This run uses the ASAP7 PDK with modified .lib files. The gates' delay, capacitance and power values were changed, so the results differ from those of the original ASAP7. The other PDK files (.lef, .gds, wire RC) are unchanged.

## src/rtl/systolic_matmul_ctrl.sv

```systemverilog
// Tile-level sequencer for the systolic array: issues the N A/B BRAM fetches,
// drives clk_cnt / matmul_op_in_progress for data setup, and holds the masks for the whole op.
module systolic_matmul_ctrl #(
    parameter int unsigned MAT_MUL_SIZE       = 8,
    parameter int unsigned AWIDTH             = 10,
    parameter int unsigned MASK_WIDTH         = 8,
    parameter int unsigned MEM_ACCESS_LATENCY = 1
) (
    input  logic                  clk,
    input  logic                  reset,
    input  logic                  start,
    input  logic [AWIDTH-1:0]     a_base_addr,
    input  logic [AWIDTH-1:0]     b_base_addr,
    input  logic [AWIDTH-1:0]     a_stride,
    input  logic [AWIDTH-1:0]     b_stride,
    input  logic [MASK_WIDTH-1:0] mask_a_rows_in,
    input  logic [MASK_WIDTH-1:0] mask_a_cols_in,
    input  logic [MASK_WIDTH-1:0] mask_b_rows_in,
    input  logic [MASK_WIDTH-1:0] mask_b_cols_in,
    output logic                  busy,
    output logic                  done,
    output logic                  matmul_op_in_progress,
    output logic [7:0]            clk_cnt,
    output logic [AWIDTH-1:0]     a_addr,
    output logic [AWIDTH-1:0]     b_addr,
    output logic                  a_mem_en,
    output logic                  b_mem_en,
    output logic [MASK_WIDTH-1:0] validity_mask_a_rows,
    output logic [MASK_WIDTH-1:0] validity_mask_a_cols,
    output logic [MASK_WIDTH-1:0] validity_mask_b_rows,
    output logic [MASK_WIDTH-1:0] validity_mask_b_cols
);

    localparam int unsigned CNT_W    = 8;
    localparam int unsigned LAST_CNT = 3 * MAT_MUL_SIZE + MEM_ACCESS_LATENCY - 2;

    typedef enum logic [1:0] {
        IDLE = 2'd0,
        RUN  = 2'd1,
        DONE = 2'd2
    } state_t;

    state_t                state, state_nxt;
    logic [AWIDTH-1:0]     a_stride_q, b_stride_q;
    logic [AWIDTH-1:0]     a_stride_nxt, b_stride_nxt;
    logic                  busy_nxt, done_nxt, mop_nxt;
    logic [CNT_W-1:0]      clk_cnt_nxt, cnt_inc;
    logic [AWIDTH-1:0]     a_addr_nxt, b_addr_nxt;
    logic                  a_en_nxt, b_en_nxt;
    logic [MASK_WIDTH-1:0] mar_nxt, mac_nxt, mbr_nxt, mbc_nxt;

    assign cnt_inc = clk_cnt + CNT_W'(1);

    // Next-state and next-output logic; everything holds unless a state says otherwise.
    always_comb begin
        state_nxt    = state;
        busy_nxt     = busy;
        done_nxt     = 1'b0;
        mop_nxt      = matmul_op_in_progress;
        clk_cnt_nxt  = clk_cnt;
        a_addr_nxt   = a_addr;
        b_addr_nxt   = b_addr;
        a_en_nxt     = a_mem_en;
        b_en_nxt     = b_mem_en;
        a_stride_nxt = a_stride_q;
        b_stride_nxt = b_stride_q;
        mar_nxt      = validity_mask_a_rows;
        mac_nxt      = validity_mask_a_cols;
        mbr_nxt      = validity_mask_b_rows;
        mbc_nxt      = validity_mask_b_cols;

        case (state)
            IDLE: begin
                if (start) begin
                    state_nxt    = RUN;
                    busy_nxt     = 1'b1;
                    mop_nxt      = 1'b1;
                    clk_cnt_nxt  = '0;
                    a_addr_nxt   = a_base_addr;
                    b_addr_nxt   = b_base_addr;
                    a_en_nxt     = 1'b1;
                    b_en_nxt     = 1'b1;
                    a_stride_nxt = a_stride;
                    b_stride_nxt = b_stride;
                    mar_nxt      = mask_a_rows_in;
                    mac_nxt      = mask_a_cols_in;
                    mbr_nxt      = mask_b_rows_in;
                    mbc_nxt      = mask_b_cols_in;
                end
            end
            RUN: begin
                if (clk_cnt == CNT_W'(LAST_CNT)) begin
                    state_nxt   = DONE;
                    mop_nxt     = 1'b0;
                    clk_cnt_nxt = '0;
                    done_nxt    = 1'b1;
                    a_en_nxt    = 1'b0;
                    b_en_nxt    = 1'b0;
                end else begin
                    clk_cnt_nxt = cnt_inc;
                    // Fetch window covers clk_cnt 0..N-1; addresses park afterwards.
                    if (cnt_inc < CNT_W'(MAT_MUL_SIZE)) begin
                        a_addr_nxt = a_addr + a_stride_q;
                        b_addr_nxt = b_addr + b_stride_q;
                        a_en_nxt   = 1'b1;
                        b_en_nxt   = 1'b1;
                    end else begin
                        a_en_nxt   = 1'b0;
                        b_en_nxt   = 1'b0;
                    end
                end
            end
            DONE: begin
                state_nxt = IDLE;
                busy_nxt  = 1'b0;
                mop_nxt   = 1'b0;
            end
            default: begin
                state_nxt = IDLE;
            end
        endcase
    end

    always_ff @(posedge clk) begin
        if (reset) begin
            state                 <= IDLE;
            busy                  <= 1'b0;
            done                  <= 1'b0;
            matmul_op_in_progress <= 1'b0;
            clk_cnt               <= '0;
            a_addr                <= '0;
            b_addr                <= '0;
            a_mem_en              <= 1'b0;
            b_mem_en              <= 1'b0;
            a_stride_q            <= '0;
            b_stride_q            <= '0;
            validity_mask_a_rows  <= '0;
            validity_mask_a_cols  <= '0;
            validity_mask_b_rows  <= '0;
            validity_mask_b_cols  <= '0;
        end else begin
            state                 <= state_nxt;
            busy                  <= busy_nxt;
            done                  <= done_nxt;
            matmul_op_in_progress <= mop_nxt;
            clk_cnt               <= clk_cnt_nxt;
            a_addr                <= a_addr_nxt;
            b_addr                <= b_addr_nxt;
            a_mem_en              <= a_en_nxt;
            b_mem_en              <= b_en_nxt;
            a_stride_q            <= a_stride_nxt;
            b_stride_q            <= b_stride_nxt;
            validity_mask_a_rows  <= mar_nxt;
            validity_mask_a_cols  <= mac_nxt;
            validity_mask_b_rows  <= mbr_nxt;
            validity_mask_b_cols  <= mbc_nxt;
        end
    end

endmodule

```

## config.mk

```make
export PLATFORM = asap7
export DESIGN_NAME = systolic_matmul_ctrl
export DESIGN_NICKNAME = d
export VERILOG_FILES = /design/src/rtl/systolic_matmul_ctrl.sv
export SDC_FILE = /design/constraint.sdc
export NUM_CORES = 1
export LEC_CHECK = 0
export ABC_CLOCK_PERIOD_IN_PS = 910
export BUFFER_PORTS_ARGS = -buffer_cell BUFx4_ASAP7_75t_R
export CAP_MARGIN = 10
export CORE_MARGIN = 1.2
export CORE_UTILIZATION = 55
export CORNER = WC
export DETAILED_ROUTE_END_ITERATION = 12
export MAX_ROUTING_LAYER = M5
export PLACE_DENSITY_LB_ADDON = 0.1
export SYNTH_ARGS = -nofsm -noshare
export SYNTH_HDL_FRONTEND = slang
export SYNTH_SLANG_ARGS = --single-unit
export TNS_END_PERCENT = 1
export WC_NLDM_LIB_FILES = /design/modified/asap7sc7p5t_AO_RVT_SS_nldm_211120.lib /design/modified/asap7sc7p5t_INVBUF_RVT_SS_nldm_220122.lib /design/modified/asap7sc7p5t_OA_RVT_SS_nldm_211120.lib /design/modified/asap7sc7p5t_SIMPLE_RVT_SS_nldm_211120.lib /design/modified/asap7sc7p5t_SEQ_RVT_SS_nldm_220123.lib
```

## constraint.sdc

```tcl
# times in ps, capacitances in fF
create_clock -name clk -period 910 [get_ports clk]
set_input_delay 45.5 -clock clk [delete_from_list [all_inputs] [get_ports clk]]
set_output_delay 45.5 -clock clk [all_outputs]
set_load 5 [all_outputs]
```

## asap7_excerpts/config.mk

```make
# From asap7/config.mk (excerpt)
# A value set with ?= is a default, which the design's own settings replace.
export DONT_USE_CELLS          = *x1p*_ASAP7* *xp*_ASAP7*
export DONT_USE_CELLS          += SDF* ICG*
export PLACE_DENSITY ?= 0.60
export MIN_ROUTING_LAYER       ?= M2
export MIN_CLK_ROUTING_LAYER   ?= M4
export MAX_ROUTING_LAYER       ?= M7
```

## asap7_excerpts/tech.lef

```lef
# From asap7/lef/asap7_tech_1x_201209.lef (excerpt)
LAYER M1
  TYPE ROUTING ;
  DIRECTION VERTICAL ;
  PITCH 0.036 ;
  WIDTH 0.018 ;
END M1
LAYER M2
  TYPE ROUTING ;
  DIRECTION HORIZONTAL ;
  WIDTH 0.018 ;
  PITCH 0.045 0.036 ;
END M2
LAYER M3
  TYPE ROUTING ;
  DIRECTION VERTICAL ;
  PITCH 0.036 ;
  WIDTH 0.018 ;
END M3
LAYER M4
  TYPE ROUTING ;
  DIRECTION HORIZONTAL ;
  PITCH 0.048 ;
  WIDTH 0.024 ;
END M4
LAYER M5
  TYPE ROUTING ;
  DIRECTION VERTICAL ;
  PITCH 0.048 ;
  WIDTH 0.024 ;
END M5
LAYER M6
  TYPE ROUTING ;
  DIRECTION HORIZONTAL ;
  PITCH 0.064 ;
  WIDTH 0.032 ;
END M6
LAYER M7
  TYPE ROUTING ;
  DIRECTION VERTICAL ;
  PITCH 0.064 ;
  WIDTH 0.032 ;
  TYPE ROUTING ;
  DIRECTION VERTICAL ;
END M7
# From asap7/lef/asap7sc7p5t_28_R_1x_220121a.lef (excerpt)
SITE asap7sc7p5t
  CLASS CORE ;
  SIZE 0.054 BY 0.270 ;
END asap7sc7p5t
```

## asap7_excerpts/setRC.tcl

```tcl
# From asap7/setRC.tcl (excerpt)
# Resistance in kohm and capacitance in fF, per um of wire. Final timing uses extracted values instead.
set_layer_rc -layer M2 -resistance 4.62311E-02 -capacitance 1.84542E-01
set_layer_rc -layer M3 -resistance 3.63251E-02 -capacitance 1.53955E-01
set_layer_rc -layer M4 -resistance 2.03083E-02 -capacitance 1.89434E-01
set_layer_rc -layer M5 -resistance 1.93005E-02 -capacitance 1.71593E-01
set_layer_rc -layer M6 -resistance 1.18619E-02 -capacitance 1.76146E-01
set_layer_rc -layer M7 -resistance 1.25311E-02 -capacitance 1.47030E-01
set_wire_rc -signal -resistance 3.23151E-02 -capacitance 1.73323E-01
set_wire_rc -clock -resistance 5.13971E-02 -capacitance 1.44549E-01
```

## asap7_excerpts/modified/cells.lib

```liberty
/* Modified .lib (not the original ASAP7 values) */
/* An excerpt, not the whole library; the values are the modified ones that the flow read. Cells:
   for some kinds of gate, the type with the most total area after synthesis (run 1). Some cells of
   the worst setup path after synthesis (run 1) are included. Delay tables are given for some arcs
   of that path, cut to the rows and columns near its slews and loads. Where several tables fit an
   arc's edges, the slowest sets its delay; tables that set no delay on this path are left out. The
   other tables are samples, cut to their first index points. Units and nominal conditions, the same
   in each file, are given once. Everything else is left out. */
/* /design/modified/asap7sc7p5t_AO_RVT_SS_nldm_211120.lib (modified) */
library (asap7sc7p5t_AO_RVT_SS_nldm_211120) {
  delay_model : table_lookup;
  capacitive_load_unit (1,ff);
  leakage_power_unit : "1pW";
  time_unit : "1ps";
  voltage_unit : "1V";
  nom_voltage : 0.63;
  lu_table_template (delay_template_7x7_x1) {
    variable_1 : input_net_transition;
    variable_2 : total_output_net_capacitance;
  }
  cell (AO21x1_ASAP7_75t_R) {
    area : 0.08748;
    leakage_power () {
      value : 1324.32;
    }
    pin (Y) {
      direction : output;
      function : "(A1 * A2) + (B)";
      max_capacitance : 46.08;
    }
    pin (A1) {
      direction : input;
      capacitance : 0.41675;
    }
    pin (A2) {
      direction : input;
      capacitance : 0.427884;
    }
    pin (B) {
      direction : input;
      capacitance : 0.428604;
    }
  }
  cell (AO221x1_ASAP7_75t_R) {
    area : 0.1458;
    pin (Y) {
      direction : output;
      function : "(A1 * A2) + (B1 * B2) + (C)";
      max_capacitance : 46.08;
      timing () {
        related_pin : "B1";
        timing_sense : positive_unate;
        timing_type : combinational;
        when : "(A1 * !A2 * B2 * !C)";
        cell_fall (delay_template_7x7_x1) {
          index_1 ("40, 80, 160");
          index_2 ("0.72, 1.44");
          values ( \
            "36.1061, 40.0662", \
            "42.772, 46.846", \
            "51.5931, 55.8281" \
          );
        }
      }
    }
    pin (A1) {
      direction : input;
      capacitance : 0.354096;
    }
    pin (A2) {
      direction : input;
      capacitance : 0.327781;
    }
    pin (B1) {
      direction : input;
      capacitance : 0.391761;
    }
    pin (B2) {
      direction : input;
      capacitance : 0.365359;
    }
    pin (C) {
      direction : input;
      capacitance : 0.362795;
    }
  }
}
/* /design/modified/asap7sc7p5t_INVBUF_RVT_SS_nldm_220122.lib (modified) */
library (asap7sc7p5t_INVBUF_RVT_SS_nldm_211120) {
  lu_table_template (delay_template_7x7_x1) {
    variable_1 : input_net_transition;
    variable_2 : total_output_net_capacitance;
  }
  cell (BUFx2_ASAP7_75t_R) {
    area : 0.0729;
    leakage_power () {
      value : 1659.59;
    }
    pin (Y) {
      direction : output;
      function : "A";
      max_capacitance : 92.16;
    }
    pin (A) {
      direction : input;
      capacitance : 0.47611;
    }
  }
  cell (BUFx6f_ASAP7_75t_R) {
    area : 0.1458;
    pin (Y) {
      direction : output;
      function : "A";
      max_capacitance : 184.32;
      timing () {
        related_pin : "A";
        timing_sense : positive_unate;
        timing_type : combinational;
        cell_rise (delay_template_7x7_x1) {
          index_1 ("10, 20");
          index_2 ("2.88, 5.76");
          values ( \
            "23.7815, 27.865", \
            "27.6557, 31.6373" \
          );
        }
      }
    }
    pin (A) {
      direction : input;
      capacitance : 1.05209;
    }
  }
  cell (INVx1_ASAP7_75t_R) {
    area : 0.04374;
    leakage_power () {
      value : 502.082;
    }
    pin (Y) {
      direction : output;
      function : "!A";
      max_capacitance : 46.08;
      timing () {
        related_pin : "A";
        timing_sense : negative_unate;
        timing_type : combinational;
        cell_fall (delay_template_7x7_x1) {
          index_1 ("40, 80");
          index_2 ("5.76, 11.52, 23.04");
          values ( \
            "31.652, 50.8035, 89.0114", \
            "42.3274, 61.6575, 99.5359" \
          );
        }
      }
    }
    pin (A) {
      direction : input;
      capacitance : 0.515102;
    }
  }
}
/* /design/modified/asap7sc7p5t_OA_RVT_SS_nldm_211120.lib (modified) */
library (asap7sc7p5t_OA_RVT_SS_nldm_211120) {
  lu_table_template (delay_template_7x7_x1) {
    variable_1 : input_net_transition;
    variable_2 : total_output_net_capacitance;
  }
  power_lut_template (power_template_7x7_x1) {
    variable_1 : input_transition_time;
    variable_2 : total_output_net_capacitance;
  }
  cell (OA211x2_ASAP7_75t_R) {
    area : 0.11664;
    leakage_power () {
      value : 2805.9;
    }
    pin (Y) {
      direction : output;
      function : "(A1 * B * C) + (A2 * B * C)";
      max_capacitance : 92.16;
      timing () {
        related_pin : "B";
        timing_sense : positive_unate;
        timing_type : combinational;
        when : "(A1 * A2 * C)";
        cell_fall (delay_template_7x7_x1) {
          index_1 ("5, 10, 20");
          index_2 ("1.44, 2.88");
          values ( \
            "61.1035, 68.3047", \
            "63.0679, 70.2893", \
            "66.7829, 74.0013" \
          );
        }
      }
      internal_power () {
        related_pin : "C";
        when : "(!A1 * A2 * B)";
        rise_power (power_template_7x7_x1) {
          index_1 ("5, 10");
          index_2 ("1.44, 2.88");
          values ( \
            "0.119689, 0.122826", \
            "0.119127, 0.122272" \
          );
        }
      }
    }
    pin (A1) {
      direction : input;
      capacitance : 0.538496;
    }
    pin (A2) {
      direction : input;
      capacitance : 0.57287;
    }
    pin (B) {
      direction : input;
      capacitance : 0.434281;
    }
    pin (C) {
      direction : input;
      capacitance : 0.446436;
    }
  }
}
/* /design/modified/asap7sc7p5t_SIMPLE_RVT_SS_nldm_211120.lib (modified) */
library (asap7sc7p5t_SIMPLE_RVT_SS_nldm_211120) {
  lu_table_template (delay_template_7x7_x1) {
    variable_1 : input_net_transition;
    variable_2 : total_output_net_capacitance;
  }
  power_lut_template (power_template_7x7_x1) {
    variable_1 : input_transition_time;
    variable_2 : total_output_net_capacitance;
  }
  cell (AND2x2_ASAP7_75t_R) {
    area : 0.08748;
    leakage_power () {
      value : 2235.88;
    }
    pin (Y) {
      direction : output;
      function : "(A * B)";
      max_capacitance : 92.16;
      timing () {
        related_pin : "A";
        timing_sense : positive_unate;
        timing_type : combinational;
        cell_rise (delay_template_7x7_x1) {
          index_1 ("5, 10");
          index_2 ("1.44, 2.88, 5.76");
          values ( \
            "19.8321, 23.8087, 30.8126", \
            "20.8315, 24.8061, 31.8149" \
          );
        }
      }
    }
    pin (A) {
      direction : input;
      capacitance : 0.510145;
    }
    pin (B) {
      direction : input;
      capacitance : 0.559042;
    }
  }
  cell (FAx1_ASAP7_75t_R) {
    area : 0.20412;
    pin (CON) {
      direction : output;
      function : "(!A * !B) + (!A * !CI) + (!B * !CI)";
      max_capacitance : 46.08;
      timing () {
        related_pin : "A";
        timing_sense : negative_unate;
        timing_type : combinational;
        when : "(B * !CI)";
        cell_rise (delay_template_7x7_x1) {
          index_1 ("40, 80, 160");
          index_2 ("1.44, 2.88");
          values ( \
            "46.9801, 64.9046", \
            "56.467, 74.6709", \
            "69.9276, 92.0267" \
          );
        }
      }
    }
    pin (SN) {
      direction : output;
      function : "(A * B * !CI) + (A * !B * CI) + (!A * B * CI) + (!A * !B * !CI)";
      max_capacitance : 46.08;
    }
    pin (A) {
      direction : input;
      capacitance : 2.00089;
    }
    pin (B) {
      direction : input;
      capacitance : 2.18933;
    }
    pin (CI) {
      direction : input;
      capacitance : 1.66136;
    }
  }
  cell (MAJx2_ASAP7_75t_R) {
    area : 0.13122;
    leakage_power () {
      value : 2421.59;
    }
    pin (Y) {
      direction : output;
      function : "(A * B) + (A * C) + (B * C)";
      max_capacitance : 92.16;
    }
    pin (A) {
      direction : input;
      capacitance : 0.661497;
    }
    pin (B) {
      direction : input;
      capacitance : 1.24501;
    }
    pin (C) {
      direction : input;
      capacitance : 1.05032;
    }
  }
  cell (NAND2x1_ASAP7_75t_R) {
    area : 0.08748;
    leakage_power () {
      value : 815.92;
    }
    pin (Y) {
      direction : output;
      function : "(!A) + (!B)";
      max_capacitance : 46.08;
      timing () {
        related_pin : "A";
        timing_sense : negative_unate;
        timing_type : combinational;
        cell_rise (delay_template_7x7_x1) {
          index_1 ("5, 10");
          index_2 ("0.72, 1.44, 2.88");
          values ( \
            "18.8702, 24.8537, 36.5686", \
            "20.943, 26.9779, 38.7414" \
          );
        }
      }
    }
    pin (A) {
      direction : input;
      capacitance : 0.934148;
    }
    pin (B) {
      direction : input;
      capacitance : 0.933688;
    }
  }
  cell (NOR2x1_ASAP7_75t_R) {
    area : 0.08748;
    leakage_power () {
      value : 987.347;
    }
    pin (Y) {
      direction : output;
      function : "(!A * !B)";
      max_capacitance : 46.08;
      timing () {
        related_pin : "A";
        timing_sense : negative_unate;
        timing_type : combinational;
        cell_rise (delay_template_7x7_x1) {
          index_1 ("5, 10");
          index_2 ("0.72, 1.44");
          values ( \
            "9.34295, 12.4585", \
            "10.4365, 13.5751" \
          );
        }
      }
    }
    pin (A) {
      direction : input;
      capacitance : 0.977813;
    }
    pin (B) {
      direction : input;
      capacitance : 0.99388;
    }
  }
  cell (OR3x1_ASAP7_75t_R) {
    area : 0.08748;
    leakage_power () {
      value : 1454.11;
    }
    pin (Y) {
      direction : output;
      function : "(A) + (B) + (C)";
      max_capacitance : 46.08;
      timing () {
        related_pin : "A";
        timing_sense : positive_unate;
        timing_type : combinational;
        cell_rise (delay_template_7x7_x1) {
          index_1 ("5, 10");
          index_2 ("0.72, 1.44, 2.88");
          values ( \
            "12.513, 15.683, 21.7574", \
            "13.6474, 16.833, 22.936" \
          );
        }
      }
      internal_power () {
        related_pin : "C";
        rise_power (power_template_7x7_x1) {
          index_1 ("5, 10");
          index_2 ("0.72, 1.44, 2.88");
          values ( \
            "0.0724482, 0.0750467, 0.0770964", \
            "0.0710001, 0.0735994, 0.075787" \
          );
        }
      }
    }
    pin (A) {
      direction : input;
      capacitance : 0.488769;
    }
    pin (B) {
      direction : input;
      capacitance : 0.454704;
    }
    pin (C) {
      direction : input;
      capacitance : 0.455167;
    }
  }
  cell (XNOR2x1_ASAP7_75t_R) {
    area : 0.17496;
    pin (Y) {
      direction : output;
      function : "(A * B) + (!A * !B)";
      max_capacitance : 46.08;
      timing () {
        related_pin : "B";
        timing_sense : negative_unate;
        timing_type : combinational;
        when : "!A";
        cell_rise (delay_template_7x7_x1) {
          index_1 ("20, 40");
          index_2 ("0.72, 1.44, 2.88");
          values ( \
            "13.9603, 17.5033, 24.473", \
            "17.0108, 21.0947, 28.2359" \
          );
        }
      }
    }
    pin (A) {
      direction : input;
      capacitance : 1.1702;
    }
    pin (B) {
      direction : input;
      capacitance : 1.17761;
    }
  }
  cell (XNOR2x2_ASAP7_75t_R) {
    area : 0.16038;
    leakage_power () {
      value : 3542.36;
    }
    pin (Y) {
      direction : output;
      function : "(A * B) + (!A * !B)";
      max_capacitance : 92.16;
    }
    pin (A) {
      direction : input;
      capacitance : 0.75784;
    }
    pin (B) {
      direction : input;
      capacitance : 0.721384;
    }
  }
}
/* /design/modified/asap7sc7p5t_SEQ_RVT_SS_nldm_220123.lib (modified) */
library (asap7sc7p5t_SEQ_RVT_SS_nldm_220123) {
  lu_table_template (delay_template_7x7) {
    variable_1 : input_net_transition;
    variable_2 : total_output_net_capacitance;
  }
  power_lut_template (passive_power_template_7x1) {
    variable_1 : input_transition_time;
  }
  cell (DFFHQNx1_ASAP7_75t_R) {
    area : 0.2916;
    leakage_power () {
      value : 2298.22;
    }
    pin (QN) {
      direction : output;
      function : "IQN";
      max_capacitance : 46.08;
      timing () {
        related_pin : "CLK";
        timing_sense : non_unate;
        timing_type : rising_edge;
        cell_rise (delay_template_7x7) {
          index_1 ("5, 10");
          index_2 ("0.72, 1.44, 2.88");
          values ( \
            "59.9373, 66.5852, 77.4707", \
            "61.5094, 68.1528, 79.0434" \
          );
        }
      }
    }
    pin (CLK) {
      direction : input;
      capacitance : 0.460037;
      internal_power () {
        when : "(!D * !QN)";
        fall_power (passive_power_template_7x1) {
          index_1 ("5, 10, 20");
          values ( \
            "0.370068, 0.368343, 0.364984" \
          );
        }
      }
    }
    pin (D) {
      direction : input;
      capacitance : 0.540468;
    }
    ff (IQN,IQNN) {
      clocked_on : "CLK";
      next_state : "!D";
    }
  }
}
```

The following results are with the modified .lib, not the original.
* The excerpt's cells in the synthesized netlist (run 1)
** Cells by type
- DFFHQNx1 :: count 86, area of all instances 25.078 um^2
- OA211x2 :: count 65, area of all instances 7.582 um^2
- OR3x1 :: count 57, area of all instances 4.986 um^2
- INVx1 :: count 85, area of all instances 3.718 um^2
- AO21x1 :: count 34, area of all instances 2.974 um^2
- XNOR2x2 :: count 17, area of all instances 2.726 um^2
- BUFx2 :: count 37, area of all instances 2.697 um^2
- NAND2x1 :: count 30, area of all instances 2.624 um^2
- AND2x2 :: count 21, area of all instances 1.837 um^2
- BUFx6f :: count 10, area of all instances 1.458 um^2
- NOR2x1 :: count 15, area of all instances 1.312 um^2
- AO221x1 :: count 5, area of all instances 0.729 um^2
- MAJx2 :: count 4, area of all instances 0.525 um^2
- FAx1 :: count 2, area of all instances 0.408 um^2
- XNOR2x1 :: count 2, area of all instances 0.350 um^2
- types not in the excerpt (24) :: count 109, area of all instances 13.589 um^2
- total :: count 579, area of all instances 72.594 um^2

* Slew, load and delay along the worst setup path after synthesis (run 1)
Ideal clock, no wire load.
** Launch
- Path type :: register to register
- Clock arrival at the launching flip-flop :: 0.0 ps
** Arc by arc
- DFFHQNx1 :: timing arc CLK->QN, edge in and out rise->rise, input slew 0.0 ps, output load 2.25 fF, cell delay 71.1 ps
- INVx1 :: timing arc A->Y, edge in and out rise->fall, input slew 43.7 ps, output load 7.00 fF, cell delay 36.7 ps
- FAx1 :: timing arc A->CON, edge in and out fall->rise, input slew 51.3 ps, output load 2.11 fF, cell delay 58.0 ps
- OAI21x1 :: timing arc B->Y, edge in and out rise->fall, input slew 91.3 ps, output load 1.12 fF, cell delay 37.9 ps
- AO221x1 :: timing arc B1->Y, edge in and out fall->fall, input slew 41.3 ps, output load 1.31 fF, cell delay 39.6 ps
- AO222x2 :: timing arc B1->Y, edge in and out fall->fall, input slew 18.1 ps, output load 0.43 fF, cell delay 44.1 ps
- OA211x2 :: timing arc B->Y, edge in and out fall->fall, input slew 14.4 ps, output load 1.18 fF, cell delay 63.4 ps
- XNOR2x1 :: timing arc B->Y, edge in and out fall->rise, input slew 26.9 ps, output load 0.43 fF, cell delay 13.5 ps
- AO21x1 :: timing arc A2->Y, edge in and out rise->rise, input slew 16.0 ps, output load 1.05 fF, cell delay 21.8 ps
- BUFx6f :: timing arc A->Y, edge in and out rise->rise, input slew 15.7 ps, output load 0.54 fF, cell delay 22.7 ps
** At the end point
- Data arrival time :: 409.0 ps
- Data required time :: 886.5 ps
- Path slack :: 477.6 ps

The following results are with the modified .lib, not the original.
==> results.md, run 1 <==
- Fin nets: 757
- Filler cells: 657
- GRT overflow: 0
- Hold EP: b_addr[0]
- Top Ports: 140
- Max cap viols: 0
- Post-Syn Area: 72.59 µm²
- Commonest non-fill, non-tap cells in the layout: BUFx4, DFFHQNx1, INVx1
- Area grow syn2layout: 18.48%
- Grt peak-use layer: M2
- Post-Syn Nets: 656
- Drt total wl: 1580 µm
- Row Count: 41
- Worst Slack Setup Final: 470.7 ps
- Outcome: completed
- Cell area power density: 2556 mW/mm²
- Wirelength per Cell: 2.065 µm
- R2R Path Start: state[1]
- Setup crit end kind: register
- DR pass1 iterations: 4
- First-pass GRT wire length: 2530 µm
- Mean Syn Cell Area: 0.1254 µm²
- Final setup violation count: 0
- Startpoint types: register
- Residual DRC: 0
- Leakage power total: 1030 nW
- TritonCTS sink count: 86
- Pin count of the biggest net entering global routing: 77
- Sequential element share of the synthesized area: 0.3455
- Adder-cell share of the synthesized area: 0.01285
- Clk slew on worst S/H paths: 41 ps
- Max Freq: 2276 MHz
- HPWL Detailed: 1136 µm
- CTS max path bufs: 2
- CP Max Fanout: 50
- #FFs+latches synth: 86
- Largest family of logic cells by synthesized area: compound AO/OA/AOI/OAI gates
- Clk Latency, worst-skew pair: 99 ps
- Worst Hold Launch: b_base_addr[0]
- Crit Path Category: register to register
- Area contributors post-synth: DFFHQNx1, OA211x2, OR3x1
- Clk_skew: 7.149 ps
- Total core area: 126.1 µm²
- Post-Route Setup TNS: 0 ps
- M4 usage: 0.04208
- GR Layer Usage M2: 0.2122
- Post-synthesis cell count: 579
- Area of the die: 192.9 µm²
- Hold Crit Depth: 4
- Initial DRC Count: 94
- Max transition margin: 0.1454
- Worst hold path type: input port to register
- Root Buffer: BUFx4
- GR Layer Usage M3: 0.1910
- Die height: 13.89 µm
- CP Launch Point: state[1]
- Commonest non-fill, non-tap cell in the layout: BUFx4
- GP Congestion: 0.6112
- CP Data Required Time: 1004 ps
- Post-CTS Setup Bufs: 0
- Compound-Gate Fraction of Synth Area: 0.2509
- CTS tree: done
- Final Power: 0.0002198 W
- Antenna violation net count after detailed routing: 0
- Worst-Margin Slew: 273.5 ps
- Post-Place Setup Slack: 478.5 ps
- Initial Util: 0.5755
- Critical Path AT: 533 ps
- Cts bufs inserted: 9
- Yosys top cell by area: DFFHQNx1
- Max IR drop VDD: 0.9406 mV
- Fin. max-slew vios: 0
- Synth top area share: 0.3455
- H-tree depth: 3
- Xor/xnor share of the synthesized area: 0.06005
- Routed vias: 5547
- Fraction of the mapped netlist area in simple logic gates: 0.2051
- FF-to-FF path depth: 5
- Worst hold slack: 12.03 ps
- PortBufs: 139
- Share of cells above drive strength 1: 0.4539
- Synth cell types: 39
- Avg Vias per Cell: 7.251
- Period utilization: 0.4828
- Vias in the first global route: 5340
- Final Hold Vio Count: 0
- N_diodes: 0
- Reg2reg end: a_addr[2]
- Fin util: 0.6819
- Die X: 13.89 µm
- Fin crit period: 439.3 ps
- Overall Global Routing Usage: 0.1296
- Yosys warning count: 1
- Unrepaired setup endpoints after global routing: no
- Reg2reg setup slack: 471 ps
final cells by class:
cell class                 count  area, µm²  share of cell area
multi-input combinational    348      38.39              0.4463
sequential                    86      25.08              0.2916
timing repair buffer         147      14.83              0.1724
inverter                      88      3.937             0.04577
tap                           82      2.391             0.02780
clock buffer                  13      1.298             0.01509
clock inverter                 1    0.08748            0.001017
through the flow:
stage / cells / cell area, µm²
after global routing: 765 / 86.01
after detailed placement: 747 / 84.33
after floorplan: 579 / 72.59
after global placement: 747 / 84.33
after CTS: 765 / 86.01
final: 765 / 86.01
Yosys cell counts, drive strengths merged:
cell / instances
XOR2: 8
OR2: 6
AOI22: 4
OR3: 57
OA22: 4
AO32: 6
OA21: 14
AND4: 4
AND3: 10
AOI211: 4
NOR3: 5
OR4: 2
AND2: 21
FA: 2
AO22: 5
AO21: 34
INV: 88
BUF: 57
AO221: 5
OAI22: 6
NOR2: 15
OA211: 65
XNOR2: 19
NAND2: 32
OAI21: 6
AOI21: 3
AO222: 2
AND5: 5
MAJ: 4
DFFHQN: 86
worst max-delay path by stage:
| stage | to | slack (ps) | depth (start not counted) |
|---|---|---|---|
| CTS | a_addr[2] | 472 | 5 |
| global placement | a_addr[2] | 486 | 5 |
| floorplan | b_addr[8] | 478 | 9 |
| finish | a_addr[2] | 471 | 5 |
| detailed placement | b_addr[2] | 478 | 5 |
| global route | a_addr[2] | 454 | 5 |
timing repair:
| item | 4_1_cts | 5_1_grt |
|---|---|---|
| endpoints found under the hold margin | 10 | 0 |
| resized for setup | 0 | 0 |
| hold buffers | 4 | 0 |
critical path, stage by stage (launching register included):
cell and delay, ps:
DFFHQNx1 100, AND3x1 35, BUFx3 103, NOR2x1 107, AND2x2 42, OA21x2 40
flip-flops by register name, indices dropped and copies added, names as in the netlist, 2 cells and up:
signal and cells:
state 2, clk_cnt 8, a_stride_q 10, a_addr 10
b_stride_q 10, b_addr 10, validity_mask_b_cols 8, validity_mask_a_rows 8
validity_mask_a_cols 8, validity_mask_b_rows 8
cells by family (layout without fill, tap and decap cells):
| logic type | Yosys count | count (layout) |
|---|---|---|
| simple gates | 157 | 157 |
| flops | 86 | 86 |
| xor+xnor | 27 | 27 |
| compound gates | 158 | 158 |
| buf+inv | 145 | 249 |
| fa+ha+maj | 6 | 6 |
metal layers:
metal / up-vias / routed length, µm / share of wire
M3: 369 / 717 / 0.45
M5: 0 / 89 / 0.056
M1: 2165 / - / -
M4: 90 / 175 / 0.11
M7: - / 0 / 0
M2: 2923 / 599 / 0.38
M6: 0 / 0 / 0
power breakdown:
| part | switching (W) | internal [W] |
|---|---|---|
| combinational | 0.0000412 | 0.0000417 |
| sequential | 0.00000764 | 0.0000810 |
| clock | 0.0000286 | 0.0000186 |
| total | 0.0000774 | 0.000141 |
Power figures use the tool's default switching activity.
==> inputs of run 2 (changes only) <==
--- a/config.mk
+++ b/config.mk
@@ -5,7 +5,8 @@
 export SDC_FILE = /design/constraint.sdc
 export NUM_CORES = 1
 export LEC_CHECK = 0
-export ABC_CLOCK_PERIOD_IN_PS = 910
+export ABC_AREA = 1
+export ABC_CLOCK_PERIOD_IN_PS = 445
 export BUFFER_PORTS_ARGS = -buffer_cell BUFx4_ASAP7_75t_R
 export CAP_MARGIN = 10
 export CORE_MARGIN = 1.2
==> constraint.sdc (replaced) <==
# times in ps, capacitances in fF
create_clock -name clk -period 445 [get_ports clk]
set_input_delay 22.25 -clock clk [delete_from_list [all_inputs] [get_ports clk]]
set_output_delay 22.25 -clock clk [all_outputs]
set_load 5 [all_outputs]
The following results are with the modified .lib, not the original.
==> run 2 against run 1 <==
Synthesized area shrank 1.2%. Synthesized cell count grew 1.6%. Power grew 120%. Global-route usage grew 0.70 points. Flip-flop and latch count is the same. Critical path type unchanged. Critical endpoint is now b_stride_q[1]. Largest cell class unchanged.
==> results.md, run 2 <==
- Outcome: completed
- Post-Syn Area: 71.75 µm²
- CP Max Fanout: 37
- Die height: 13.82 µm
- Final Hold Vio Count: 0
- Fin crit period: 392.0 ps
- Antenna violation net count after detailed routing: 0
- Max cap viols: 0
- Post-Route Setup TNS: 0 ps
- Sequential element share of the synthesized area: 0.3495
- Clk_skew: 6.095 ps
- CTS tree: done
- Worst path cell trace: AND3x1, BUFx3, OA21x2, OA21x2
- Setup crit end kind: register
- Area of the die: 191.0 µm²
- Cell mode on critical path: OA21x2
- Startpoint types: register
- Crit Path Category: register to register
- PortBufs: 139
- Overall Global Routing Usage: 0.1367
- Area contributors post-synth: DFFHQNx1, OA21x2, AOI21x1
- Post-Place Setup Slack: 61.25 ps
- GRT overflow: 0
- Critical path's top delay family: compound AO/OA/AOI/OAI gates
- Leakage power total: 1110 nW
- TritonCTS sink count: 86
- Wirelength per Cell: 1.762 µm
- GP Congestion: 0.5990
- Yosys top cell by area: DFFHQNx1
- Initial Util: 0.5715
- Area grow syn2layout: 35.26%
- Synth top area share: 0.3495
- H-tree depth: 3
- CP Data Required Time: 526 ps
- Reg2reg setup slack: 53 ps
- Initial DRC Count: 91
- Fin. max-slew vios: 0
- Top Ports: 140
- Cts repair resizes: 0
- Mean Syn Cell Area: 0.1220 µm²
- Post-CTS Setup Bufs: 0
- Most frequent cell after synthesis: INVx1
- Worst hold path type: input port to register
- Share of cells above drive strength 1: 0.5327
- Clk slew on worst S/H paths: 42 ps
- Async SR Flop Fraction: 0
- Post-Syn Nets: 665
- Fin util: 0.7731
- Final setup violation count: 0
- Commonest non-fill, non-tap cells in the layout: BUFx4, BUFx2, INVx1
- HPWL Detailed: 1138 µm
- Unrepaired setup endpoints after global routing: no
- Die X: 13.82 µm
- WL M3: 797 µm
- Cts bufs inserted: 9
- WP buf/inv: 1
- Pin count of the biggest net entering global routing: 50
- CP peak stage delay: 96 ps
- Fin nets: 914
- Commonest non-fill, non-tap cell in the layout: BUFx4
- #FFs+latches synth: 86
- Clk Latency, worst-skew pair: 100 ps
- Post-synth top cells: INVx1, DFFHQNx1, OA21x2
- Max IR drop VDD: 2.130 mV
- CTS max path bufs: 2
- Total core area: 125.5 µm²
- Max transition margin: 0.2431
- Slowest cell on the critical path: BUFx3
- Filler cells: 589
- Synth cell types: 32
- WL M2: 583 µm
- Ys flop type: DFFHQNx1
- Cell area power density: 4958 mW/mm²
- Root Buffer: BUFx4
- M4 Wirelength: 162 µm
- Yosys warning count: 1
- Avg Vias per Cell: 6.181
- Row Count: 41
- CTS Hold Buffers Added: 96
- Max Freq: 2551 MHz
- Worst-Margin Slew: 242.2 ps
- Post-synthesis cell count: 588
- DR pass1 iterations: 4
- Worst Slack Setup Final: 52.98 ps
- N_diodes: 0
- Final Power: 0.0004811 W
- Critical Path AT: 473 ps
- Period utilization: 0.8810
- Routed vias: 5705
- Drt total wl: 1626 µm
- First-pass GRT wire length: 2628 µm
- Vias in the first global route: 5649
- Residual DRC: 0
-- run 2: worst paths after layout --
check,from,to,cells after the start
worst min register to register,a_stride_q[9],a_stride_q[9],1
worst max-delay path,state[0],b_stride_q[1],4
worst max register to register,state[0],b_stride_q[1],4
worst min-delay path,a_base_addr[1],a_addr[1],5
-- run 2: where the power goes --
group / internal [W] / switching (W)
logic: 0.0000996 / 0.000101
clock network: 0.0000380 / 0.0000615
registers: 0.000166 / 0.0000140
total: 0.000304 / 0.000176
-- run 2: worst min-delay path, cell delays in order --
cell and delay [ps]:
BUFx2 25, BUFx4 40, NOR2x1 10, AO21x1 14, AOI211x1 15
-- run 2: logic make-up after synthesis --
group                    Yosys count  synth area share
AO/OA/AOI/OAI                    198            0.3164
XOR/XNOR                          29           0.06523
adder cells (fa/ha/maj)            5           0.01118
buffers and inverters            155            0.1144
flip-flops                        86            0.3495
AND/OR/NAND/NOR                  115            0.1433
-- run 2: area by class of cell --
| type | instances | area (µm²) | share of cell area |
|---|---|---|---|
| repair buffers | 269 | 24.12 | 0.2485 |
| clock inverters | 3 | 0.2770 | 0.002855 |
| inverters | 124 | 5.497 | 0.05664 |
| flip-flops and latches | 86 | 25.08 | 0.2584 |
| multi-input cells | 347 | 38.46 | 0.3963 |
| clock buffers | 12 | 1.225 | 0.01262 |
| well taps | 82 | 2.391 | 0.02464 |
-- run 2: routing by layer --
| layer | track usage | share of wire | vias to the layer above |
|---|---|---|---|
| M1 | - | - | 2339 |
| M7 | - | 0 | - |
| M2 | 0.2142 | 0.36 | 2949 |
| M6 | - | 0 | 0 |
| M4 | 0.04268 | 0.10 | 93 |
| M5 | 0.04030 | 0.050 | 0 |
| M3 | 0.2144 | 0.49 | 324 |
-- run 2: per-stage QoR --
stage / area (µm²) / hold WS [ps] / instances
floorplan: 71.75 / 31.70 / 588
global placement: 86.87 / 63.64 / 789
detailed placement: 86.87 / 66.35 / 789
CTS: 95.37 / 0.04194 / 900
global route: 97.04 / -0.8661 / 923
finish: 97.04 / 4.744 / 923
==> inputs of run 3 (changes only) <==
--- a/config.mk
+++ b/config.mk
@@ -7,7 +7,7 @@
 export LEC_CHECK = 0
 export ABC_AREA = 1
 export ABC_CLOCK_PERIOD_IN_PS = 445
-export BUFFER_PORTS_ARGS = -buffer_cell BUFx4_ASAP7_75t_R
+export BUFFER_PORTS_ARGS = -buffer_cell BUFx2_ASAP7_75t_R
 export CAP_MARGIN = 10
 export CORE_MARGIN = 1.2
 export CORE_UTILIZATION = 55
The following results are with the modified .lib, not the original.
==> run 3 against run 2 <==
Core utilization is 2.1 points lower. Non-clock buffer count is 20 higher. Setup slack better by 3.3 ps. Global-route usage is 0.062 points lower.
==> results.md, run 3 (synthesized netlist as in run 2, its figures left out) <==
- Final Power: 0.0004703 W
- Period utilization: 0.8735
- Die X: 13.82 µm
- Commonest non-fill, non-tap cell in the layout: BUFx2
- Top sig layer: M5
- Leakage power total: 1003 nW
- Worst-Margin Slew: 235.1 ps
- Max Freq: 2573 MHz
- Slowest cell on the critical path: BUFx3
- Worst path cell trace: AND3x1, BUFx3, OA21x2, OA21x2
- Initial Util: 0.5715
- TritonCTS sink count: 86
- Row Count: 41
- WL M3: 779 µm
- Fin nets: 934
- Total core area: 125.5 µm²
- Filler cells: 640
- Critical Path AT: 471 ps
- Worst hold path type: input port to register
- Area of the die: 191.0 µm²
- CP Max Fanout: 36
- Worst Slack Setup Final: 56.28 ps
- DR pass1 iterations: 4
- Commonest non-fill, non-tap cells in the layout: BUFx2, INVx1, DFFHQNx1
- Max transition margin: 0.2654
- Clk slew on worst S/H paths: 42 ps
- GP Congestion: 0.5901
- Avg Vias per Cell: 6.127
- Routed vias: 5784
- Antenna violation net count after detailed routing: 0
- Share of cells above drive strength 1: 0.5441
- First-pass GRT wire length: 2607 µm
- Residual DRC: 0
- Fin. max-slew vios: 0
- Vias in the first global route: 5763
- Drt total wl: 1609 µm
- PortBufs: 139
- Die height: 13.82 µm
- Clk_skew: 6.292 ps
- Clk Latency, worst-skew pair: 101 ps
- N_diodes: 0
- Final setup violation count: 0
- CP Data Required Time: 527 ps
- Fin util: 0.7517
- CTS max path bufs: 2
- Cell mode on critical path: OA21x2
- Final Hold Vio Count: 0
- Area grow syn2layout: 31.52%
- Wirelength per Cell: 1.704 µm
- Initial DRC Count: 120
- Max cap viols: 0
- CTS tree: done
- Post-Route Setup TNS: 0 ps
- Cts bufs inserted: 9
- HPWL Detailed: 1110 µm
- Cts repair resizes: 0
- Outcome: completed
- CP peak stage delay: 96 ps
- Overall Global Routing Usage: 0.1360
- Top Ports: 140
- Pin count of the biggest net entering global routing: 50
- WL M2: 593 µm
- Root Buffer: BUFx4
- M4 Wirelength: 144 µm
- Unrepaired setup endpoints after global routing: no
- Fin crit period: 388.7 ps
- Startpoint types: register
- Crit Path Category: register to register
- Cell area power density: 4984 mW/mm²
- Post-CTS Setup Bufs: 0
- Setup crit end kind: register
- Max IR drop VDD: 2.028 mV
- Post-Place Setup Slack: 66.41 ps
- Worst hold slack: 7.428 ps
- H-tree depth: 3
- GRT overflow: 0
==> run 3: cell types whose count changed in the layout (fill, tap and decap cells not counted), sizes merged <==
| cell | change |
|---|---|
| BUF | +20 |
| INV | +1 |
==> run 3: metal layers <==
layer,up-vias,GRT usage
M5,0,0.04780
M3,325,0.2118
M6,0,-
M4,85,0.03571
M2,2995,0.2146
M7,-,-
M1,2379,-
==> run 3: timing repair <==
| action | 4_1_cts | 5_1_grt |
|---|---|---|
| hold buffers | 138 | 1 |
| setup endpoints to repair | 0 | 0 |
| hold endpoints to repair | 75 | 1 |
==> run 3: worst max-delay path, delay by kind of cell (launching register included) <==
kind	cells	cell delay [ps]
simple gates	1	56
flops	1	90
buf+inv	1	96
compound gates	2	114
==> run 3: final timing paths <==
path | cells after the start | slack (ps) | end | from
max reg2reg | 4 | 56 | b_stride_q[4] | state[0]
min reg2reg | 1 | 63 | b_stride_q[9] | b_stride_q[9]
min | 5 | 7 | state[0] | start
max | 4 | 56 | b_stride_q[4] | state[0]
==> run 3: layout make-up <==
type,instances,area (µm²),area share
inverter,124,5.497,0.05825
clock buffer,12,1.225,0.01298
tap,82,2.391,0.02534
clock inverter,4,0.3062,0.003245
timing repair buffer,289,21.40,0.2268
multi-input combinational,347,38.46,0.4076
sequential,86,25.08,0.2658
==> run 3: power breakdown <==
part           switching, W  internal [W]  total, W
sequential        0.0000141      0.000166  0.000181
clock             0.0000621     0.0000380  0.000100
combinational      0.000101     0.0000880  0.000190
total              0.000177      0.000292  0.000470
==> run 3: per-stage QoR <==
stage	instances	instance area, µm²
4_1_cts	943	94.29
3_5_place_dp	789	82.70
6_report	944	94.36
2_1_floorplan	588	71.75
3_3_place_gp	789	82.70
5_1_grt	944	94.36
